==> src/rtl/knn_batch_ctrl.sv <==
// k-NN batch controller: streams search batches from memory through the
// distance/sort engine and keeps the global best and second-best matches.
module knn_batch_ctrl #(
    parameter int MEM_AW  = 8,
    parameter int TIMEOUT = 64
) (
    input  logic              clk,
    input  logic              rst,
    input  logic              start_valid,
    output logic              start_ready,
    input  logic [63:0]       query,
    input  logic [4:0]        num_batches,
    input  logic [MEM_AW-1:0] base_addr,
    output logic              mem_rd_en,
    output logic [MEM_AW-1:0] mem_rd_addr,
    input  logic [511:0]      mem_rd_data,
    output logic              eng_in_valid,
    output logic [63:0]       eng_query,
    output logic [511:0]      eng_search,
    input  logic              eng_out_valid,
    input  logic [2:0]        eng_addr_1st,
    input  logic [2:0]        eng_addr_2nd,
    input  logic [31:0]       eng_dist_1st,
    input  logic [31:0]       eng_dist_2nd,
    output logic              res_valid,
    input  logic              res_ready,
    output logic [6:0]        res_idx_1st,
    output logic [6:0]        res_idx_2nd,
    output logic [31:0]       res_dist_1st,
    output logic [31:0]       res_dist_2nd,
    output logic              res_err,
    output logic              busy
);

    localparam int TW = $clog2(TIMEOUT + 1);

    typedef enum logic [2:0] {
        IDLE,
        FETCH,
        LOAD,
        ISSUE,
        WAIT,
        DONE
    } state_t;

    state_t state;
    state_t state_nx;

    logic [63:0]       q_r;
    logic [4:0]        nb_r;
    logic [MEM_AW-1:0] base_r;
    logic [4:0]        bcnt;
    logic [511:0]      srch_r;
    logic [31:0]       g1_d;
    logic [31:0]       g2_d;
    logic [6:0]        g1_i;
    logic [6:0]        g2_i;
    logic              err_r;
    logic [TW-1:0]     tmr;

    logic              last_b;
    logic              tmo;
    logic [31:0]       m1_d;
    logic [31:0]       m2_d;
    logic [6:0]        m1_i;
    logic [6:0]        m2_i;
    logic [31:0]       cd [4];
    logic [6:0]        ci [4];
    logic [1:0]        rk [4];

    assign last_b = (bcnt == nb_r - 5'd1);
    assign tmo    = (tmr == TW'(TIMEOUT - 1));

    assign eng_query    = q_r;
    assign eng_search   = srch_r;
    assign res_idx_1st  = g1_i;
    assign res_idx_2nd  = g2_i;
    assign res_dist_1st = g1_d;
    assign res_dist_2nd = g2_d;
    assign res_err      = err_r;
    assign mem_rd_addr  = mem_rd_en ? base_r + MEM_AW'(bcnt) : '0;

    // State register
    always_ff @(posedge clk) begin
        if (rst) begin
            state <= IDLE;
        end else begin
            state <= state_nx;
        end
    end

    // Next-state and control strobes
    always_comb begin
        state_nx     = state;
        start_ready  = 1'b0;
        busy         = 1'b1;
        mem_rd_en    = 1'b0;
        eng_in_valid = 1'b0;
        res_valid    = 1'b0;
        unique case (state)
            IDLE: begin
                start_ready = 1'b1;
                busy        = 1'b0;
                if (start_valid) begin
                    state_nx = (num_batches == 5'd0) ? DONE : FETCH;
                end
            end
            FETCH: begin
                mem_rd_en = 1'b1;
                state_nx  = LOAD;
            end
            LOAD: begin
                state_nx = ISSUE;
            end
            ISSUE: begin
                eng_in_valid = 1'b1;
                state_nx     = WAIT;
            end
            WAIT: begin
                if (eng_out_valid) begin
                    state_nx = last_b ? DONE : FETCH;
                end else if (tmo) begin
                    state_nx = DONE;
                end
            end
            DONE: begin
                res_valid = 1'b1;
                if (res_ready) begin
                    state_nx = IDLE;
                end
            end
            default: begin
                state_nx = IDLE;
            end
        endcase
    end

    // Stable top-2 of {g1, g2, e1, e2}: lower position wins ties
    always_comb begin
        cd[0] = g1_d;
        ci[0] = g1_i;
        cd[1] = g2_d;
        ci[1] = g2_i;
        cd[2] = eng_dist_1st;
        ci[2] = {bcnt[3:0], eng_addr_1st};
        cd[3] = eng_dist_2nd;
        ci[3] = {bcnt[3:0], eng_addr_2nd};
        m1_d  = '1;
        m1_i  = '0;
        m2_d  = '1;
        m2_i  = '0;
        for (int i = 0; i < 4; i++) begin
            rk[i] = 2'd0;
            for (int j = 0; j < 4; j++) begin
                if (j != i && (cd[j] < cd[i] ||
                    (cd[j] == cd[i] && j < i))) begin
                    rk[i] = rk[i] + 2'd1;
                end
            end
            if (rk[i] == 2'd0) begin
                m1_d = cd[i];
                m1_i = ci[i];
            end
            if (rk[i] == 2'd1) begin
                m2_d = cd[i];
                m2_i = ci[i];
            end
        end
    end

    // Job context, search buffer, running result and wait timer
    always_ff @(posedge clk) begin
        if (rst) begin
            q_r    <= '0;
            nb_r   <= '0;
            base_r <= '0;
            bcnt   <= '0;
            srch_r <= '0;
            g1_d   <= '1;
            g2_d   <= '1;
            g1_i   <= '0;
            g2_i   <= '0;
            err_r  <= 1'b0;
            tmr    <= '0;
        end else begin
            unique case (state)
                IDLE: begin
                    if (start_valid) begin
                        q_r    <= query;
                        nb_r   <= num_batches;
                        base_r <= base_addr;
                        bcnt   <= '0;
                        g1_d   <= '1;
                        g2_d   <= '1;
                        g1_i   <= '0;
                        g2_i   <= '0;
                        err_r  <= (num_batches == 5'd0);
                    end
                end
                LOAD: begin
                    srch_r <= mem_rd_data;
                end
                ISSUE: begin
                    tmr <= '0;
                end
                WAIT: begin
                    if (eng_out_valid) begin
                        g1_d <= m1_d;
                        g1_i <= m1_i;
                        g2_d <= m2_d;
                        g2_i <= m2_i;
                        if (!last_b) begin
                            bcnt <= bcnt + 5'd1;
                        end
                    end else if (tmo) begin
                        err_r <= 1'b1;
                    end else begin
                        tmr <= tmr + TW'(1);
                    end
                end
                default: begin
                end
            endcase
        end
    end

endmodule

==> config.mk <==
export PLATFORM = asap7
export DESIGN_NAME = knn_batch_ctrl
export DESIGN_NICKNAME = d
export VERILOG_FILES = /design/src/rtl/knn_batch_ctrl.sv
export SDC_FILE = /design/constraint.sdc
export NUM_CORES = 2
export LEC_CHECK = 0
export BUFFER_PORTS_ARGS = -buffer_cell BUFx2_ASAP7_75t_R
export CORE_AREA = 0.8 0.8 44.4 44.6
export CORNER = BC
export CTS_CLUSTER_DIAMETER = 25
export CTS_CLUSTER_SIZE = 25
export DETAILED_ROUTE_END_ITERATION = 6
export DIE_AREA = 0 0 45.2 45.4
export PLACE_DENSITY = 0.58
export SLEW_MARGIN = 10
export SYNTH_ARGS = -nofsm -noshare
export SYNTH_HDL_FRONTEND = slang
export SYNTH_SLANG_ARGS = --single-unit
export TNS_END_PERCENT = 100
==> constraint.sdc <==
# times in ps, capacitances in fF
create_clock -name clk -period 622 [get_ports clk]
set_input_delay 155.5 -clock clk [delete_from_list [all_inputs] [get_ports clk]]
set_output_delay 155.5 -clock clk [all_outputs]
set_load 0.5 [all_outputs]
# [Word-level counts from Yosys, hierarchy flattened]
# Index checks and enable logic that the tools add are counted.
[totals] word_cells=146 ff_bits=683 out_inout_bits=668 in_bits=664
[op_classes] eq_ne=27 addsub=12 reduce_logical=21 n_mux=62 magnitude_cmp=12
[op_table] op="< comparator 32 bit" n=12
[op_table] op="two-way mux 32 bit" n=11
[op_table] op="equality test 32 bit" n=6
[op_table] op="one-hot mux 32 bit (2 select lines)" n=2
[op_table] op="two-way mux 7 bit" n=13
[op_table] op="one-hot mux 7 bit (2 select lines)" n=3
[op_table] op="two-way mux 3 bit" n=6
[op_table] op="one-hot mux 3 bit (6 select lines)" n=1
[op_table] op="adder 2 x 1 -> 2 bit (second input constant)" n=8
[op_table] op="two-way mux 2 bit" n=8
[op_table] op="AND reduction 4 bit" n=4
[op_table] op="two-way mux 5 bit" n=3
[op_table] op="!= test 2 bit (second input constant)" n=7
[op_table] op="two-way mux 1 bit" n=12
[op_table] op="one-hot mux 5 bit (2 select lines)" n=1
[op_table] op="adder 8 x 5 -> 8 bit" n=1
[op_table] op="equality test 2 x 1 -> 1 bit (second input constant)" n=4
[op_table] op="zero test 2 bit" n=4
[op_table] op="two-way mux 8 bit" n=1
[op_table] op="adder 7 x 1 -> 7 bit (second input constant)" n=1
[op_table] op="equality test 7 x 6 -> 1 bit (second input constant)" n=1
[op_table] op="equality test 3 x 2 -> 1 bit (second input constant)" n=2
[op_table] op="equality test 3 bit (second input constant)" n=2
[op_table] op="logical OR 1 bit" n=6
[op_table] op="13 further kinds" n=15

# [Longest topological paths before layout]
[logic_depth] word_depth=13 ltp_mapped=16 mapped_depth_nobuf=12

# [Worst setup path before layout]
# Ideal clock, no wire load.
[synth_timing] path_kind="input to register" startpoint="in eng_dist_2nd[31]" endpoint="reg g2_d[29], in the netlist res_dist_2nd[29]" arrival_time_ps=443.6 cell_stages=15 setup_ps=14.7 slack_ps=163.7 path_buffers=3 cell_sequence="BUFx2 -> XNOR2x1 -> OR4x1 -> OR5x1 -> OR5x1 -> AO21x1 -> OA21x2 -> XNOR2x1 -> AO21x1 -> OA21x2 -> BUFx6f -> NAND2x2 -> BUFx12f -> AOI21x1 -> AOI22x1"
[synth_between] elab_chain_cells=11 word_cells_on_any_way=32 classes_between="add/sub: 2; order compare: 6; eq/ne: 8; mux: 12; reduce/logical: 4"
[synth_rtl] item="start, declared" line="24" rtl="input logic [31:0] eng_dist_2nd,"
[synth_rtl] item="< comparator 32 bit / equality test 32 bit (equally long branches)" line="155, 156"
[synth_rtl] item="logical OR 1 bit" line="155" rtl="if (j != i && (cd[j] < cd[i] ||"
[synth_rtl] item="two-way mux 1 bit" line="155"
[synth_rtl] item="adder 2 x 1 -> 2 bit" line="157" rtl="rk[i] = rk[i] + 2'd1;"
[synth_rtl] item="two-way mux 2 bit" line="155"
[synth_rtl] item="adder 2 x 1 -> 2 bit" line="157"
[synth_rtl] item="two-way mux 2 bit" line="155"
[synth_rtl] item="equality test 2 x 1 -> 1 bit" line="164" rtl="if (rk[i] == 2'd1) begin"
[synth_rtl] item="two-way mux 32 bit" line="164"
[synth_rtl] item="two-way mux 32 bit" line="207" rtl="if (eng_out_valid) begin"
[synth_rtl] item="one-hot mux 32 bit (2 select lines)" line="186" rtl="unique case (state)"
[synth_rtl] item="end signal, assigned" line="210" rtl="g2_d <= m2_d;"
[synth_rtl] item="end, declared" line="55" rtl="logic [31:0] g2_d;"
# Several ways; a longest one is shown, not always the timed one. The select of a mux whose other input is x is not followed.
# A chain may end at the register's enable or synchronous reset.

# [Worst setup path in the final report]
[layout_timing] startpoint="reg bcnt[0]" endpoint="out mem_rd_addr[7]"
[layout_between] elab_chain_cells=2
[layout_rtl] item="start, declared" line="52" rtl="logic [4:0] bcnt;"
[layout_rtl] item="start signal, assigned" line="213" rtl="bcnt <= bcnt + 5'd1;"
[layout_rtl] item="adder 8 x 5 -> 8 bit" line="81" rtl="assign mem_rd_addr = mem_rd_en ? base_r + MEM_AW'(bcnt) : '0;"
[layout_rtl] item="two-way mux 8 bit" line="81"
[layout_rtl] item="end, declared" line="15" rtl="output logic [MEM_AW-1:0] mem_rd_addr,"
# Every way passes these cells.

==> out/results.ini <==
[job]
maxCapViolCount = 0

[timing]
period_needed_ps = 524
setup_slack_ps = 97.9
finalHoldViolCount = 0
tns_ps = 0
finalCritPeriodShare_pct = 84.3
relSlewSlack_pct = 16.5
setup_viol = 0
clock-skew-final_ps = 10.5
fmax_ghz = 1.91
maxSlewViolCount = 0
worst_pin_slew_ps = 267
rsz0062_at_grt = no

[pwr]
leakage_nw = 422
power_density_nw_per_um2 = 8330
peakVddDrop_uv = 6180

[worst_setup_path]
cp_common_cell = FAx1
r2r_slack_ps = 191
critPathCaptureType = primary output
critPathMaxFanout = 10
start_kind = flop
worstPathArrival_ps = 369
path_cells = OR2x2, FAx1, INVx1, FAx1, FAx1, INVx1, FAx1, OR3x1, XOR2x2, AND2x2, BUFx2
path_class = reg -> out
cpMaxStageDelayCell = DFFHQNx1
max_stage_delay_ps = 66
crit_required_ps = 467

[synth]
synth_ff_type = DFFHQNx1
ys_ff_latch = 683
synthArstFlopShare_pct = 0
syn_inst = 3865
syn-cell-area_sq_um = 494
syn_nets = 4533
synth.distinct_cells = 48
yosysSeqAreaShare_pct = 40.3
avgSynthCellArea_sq_um = 0.128
yosys_warnings = 1

[floorplan]
rows = 162
coreArea_sq_um = 1910
dieHeight_microns = 45.4
dieArea_sq_um = 2050
start_util_pct = 25.9
io_pins = 1332
die_w_microns = 45.2

[global_routing]
grt_usage_pct = 10.7
grt_max_degree = 136
grt_overflow = 0
grt_pass1_vias = 35700
grt_pass1_wl_mm = 26.1

[cells_and_area]
final_layout_size_suffix_gt1_share_pct = 60.5
antenna-diode-count = 0
final_cell_mix = BUFx2 (1331), INVx1 (745), DFFHQNx1 (683)
syn_to_final_growth_pct = 20.1
post-route-util_pct = 31.1
layout.nets = 5578
fillers = 8802
final_common_cell = BUFx2

[detailed_routing]
dr.pass1.iters = 4
drc = 0
routed_wl_mm = 19.3
wire_per_inst_microns = 3.64
vias = 41100
ant_nets = 0
viasPerCell = 7.74
drtIter0Drc = 841

[clocking]
clockBufferDepth = 3
clk_latency_ps = 76
cts_tree = done
clock-sinks = 683
cts_resized = 0
cts_max_level = 1
cts_root_buffer = BUFx16f
hold_buffers = 0
clk_pin_slew_ps = 15
cts_made_buffers = 31
cts_setup_buffers = 0

[placed_design]
io_buffer_count = 1331
dp_hpwl_mm = 15.5
gp_congestion = 0.645
post-place-ws_ps = 103

[hold_path]
hp-class = reg -> reg

[status]
status = finished clean

-- worst paths after layout --
| kind | to | start | depth (start not counted) |
|---|---|---|---|
| worst max-delay path | mem_rd_addr[7] | bcnt[0]$_SDFFE_PP0P_ | 11 |
| worst max register to register | res_dist_2nd[11]$_SDFFE_PP1P_ | res_dist_2nd[15]$_SDFFE_PP1P_ | 13 |
| worst min-delay path | tmr[5]$_SDFFE_PP0P_ | tmr[5]$_SDFFE_PP0P_ | 1 |
| worst min register to register | tmr[5]$_SDFFE_PP0P_ | tmr[5]$_SDFFE_PP0P_ | 1 |
-- registers in the layout, indices dropped and copies added, names as in the netlist, 7 cells and up --
name and cells:
res_dist_1st 32, res_idx_2nd 7, base_r 8, res_dist_2nd 32
eng_query 64, res_idx_1st 7, eng_search 512, tmr 7
-- critical path, delay by kind of cell (launching register included) --
kind          cells  cell delay, ps
fa+ha+maj         4              85
simple gates      3              71
flops             1              66
buf+inv           3              44
xor+xnor          1              26
-- stage by stage --
step | power (mW) | cell area (sq um) | cells | hold WS (ps)
final | 4.94 | 593 | 5317 | 36.9
after global routing | 5.08 | 593 | 5317 | 37.5
after CTS | 4.97 | 593 | 5316 | 36.9
after detailed placement | 3.74 | 578 | 5282 | 36.2
after global placement | 3.74 | 578 | 5282 | 36.1
after floorplan | 3.23 | 494 | 3865 | 35.0
-- logic make-up after synthesis --
kind of cell	synth area share, %
xor gates and xnor gates	4.79
and+or+nand+nor	16.2
adders and majority gates	1.12
DFF	40.3
buffers and inverters	12.4
AOI/OAI and AO/OA	25.1
-- layout make-up --
type	instances	area (sq um)	area share (%)
clock inverter	2	0.816	0.138
clock buffer	32	13.4	2.27
tap	406	11.8	2.00
timing repair buffer	1371	101	17.1
inverter	749	32.8	5.54
multi-input combinational	2074	233	39.4
sequential	683	199	33.6
-- metal layers --
metal,global-route usage (%),routed length [microns],up-vias
M2,21.6,6530,22000
M6,0,2,0
M4,6.17,2790,907
M5,4.92,1600,11
M3,20.1,8410,3368
M1,-,-,14800
M7,0,0,-
-- synth_stat cells (7+ instances only) --
cell / n / area [sq um]
AND3x1: 23 / 2.01
AO222x2: 39 / 6.82
OAI21x1: 12 / 1.40
OA21x2: 30 / 3.06
AOI22x1: 85 / 12.4
XNOR2x2: 91 / 14.6
OR3x1: 33 / 2.89
BUFx4f: 7 / 0.816
AND2x2: 50 / 4.37
BUFx3: 39 / 3.41
OA22x2: 20 / 2.92
NAND2x1: 50 / 4.37
OA211x2: 619 / 72.2
OAI22x1: 17 / 2.48
XOR2x2: 51 / 8.18
AO221x1: 50 / 7.29
AND5x1: 8 / 0.933
AND4x1: 20 / 2.04
BUFx6f: 10 / 1.46
NOR2x1: 33 / 2.89
OR5x1: 11 / 1.28
DFFHQNx1: 683 / 199
MAJx2: 36 / 4.72
AO32x1: 10 / 1.17
INVx1: 746 / 32.6
AO22x1: 20 / 2.62
OR2x2: 615 / 53.8
AOI21x1: 48 / 5.60
BUFx4: 9 / 0.919
BUFx2: 290 / 21.1
OR4x1: 29 / 2.96
AO21x1: 35 / 3.06
-- power breakdown --
group	total, mW	internal [mW]	switching, mW
Combinational	1.53	0.805	0.723
Clock	1.26	0.672	0.588
Sequential	2.15	2.06	0.0855
Note: power is estimated with default switching activity, not from simulation.
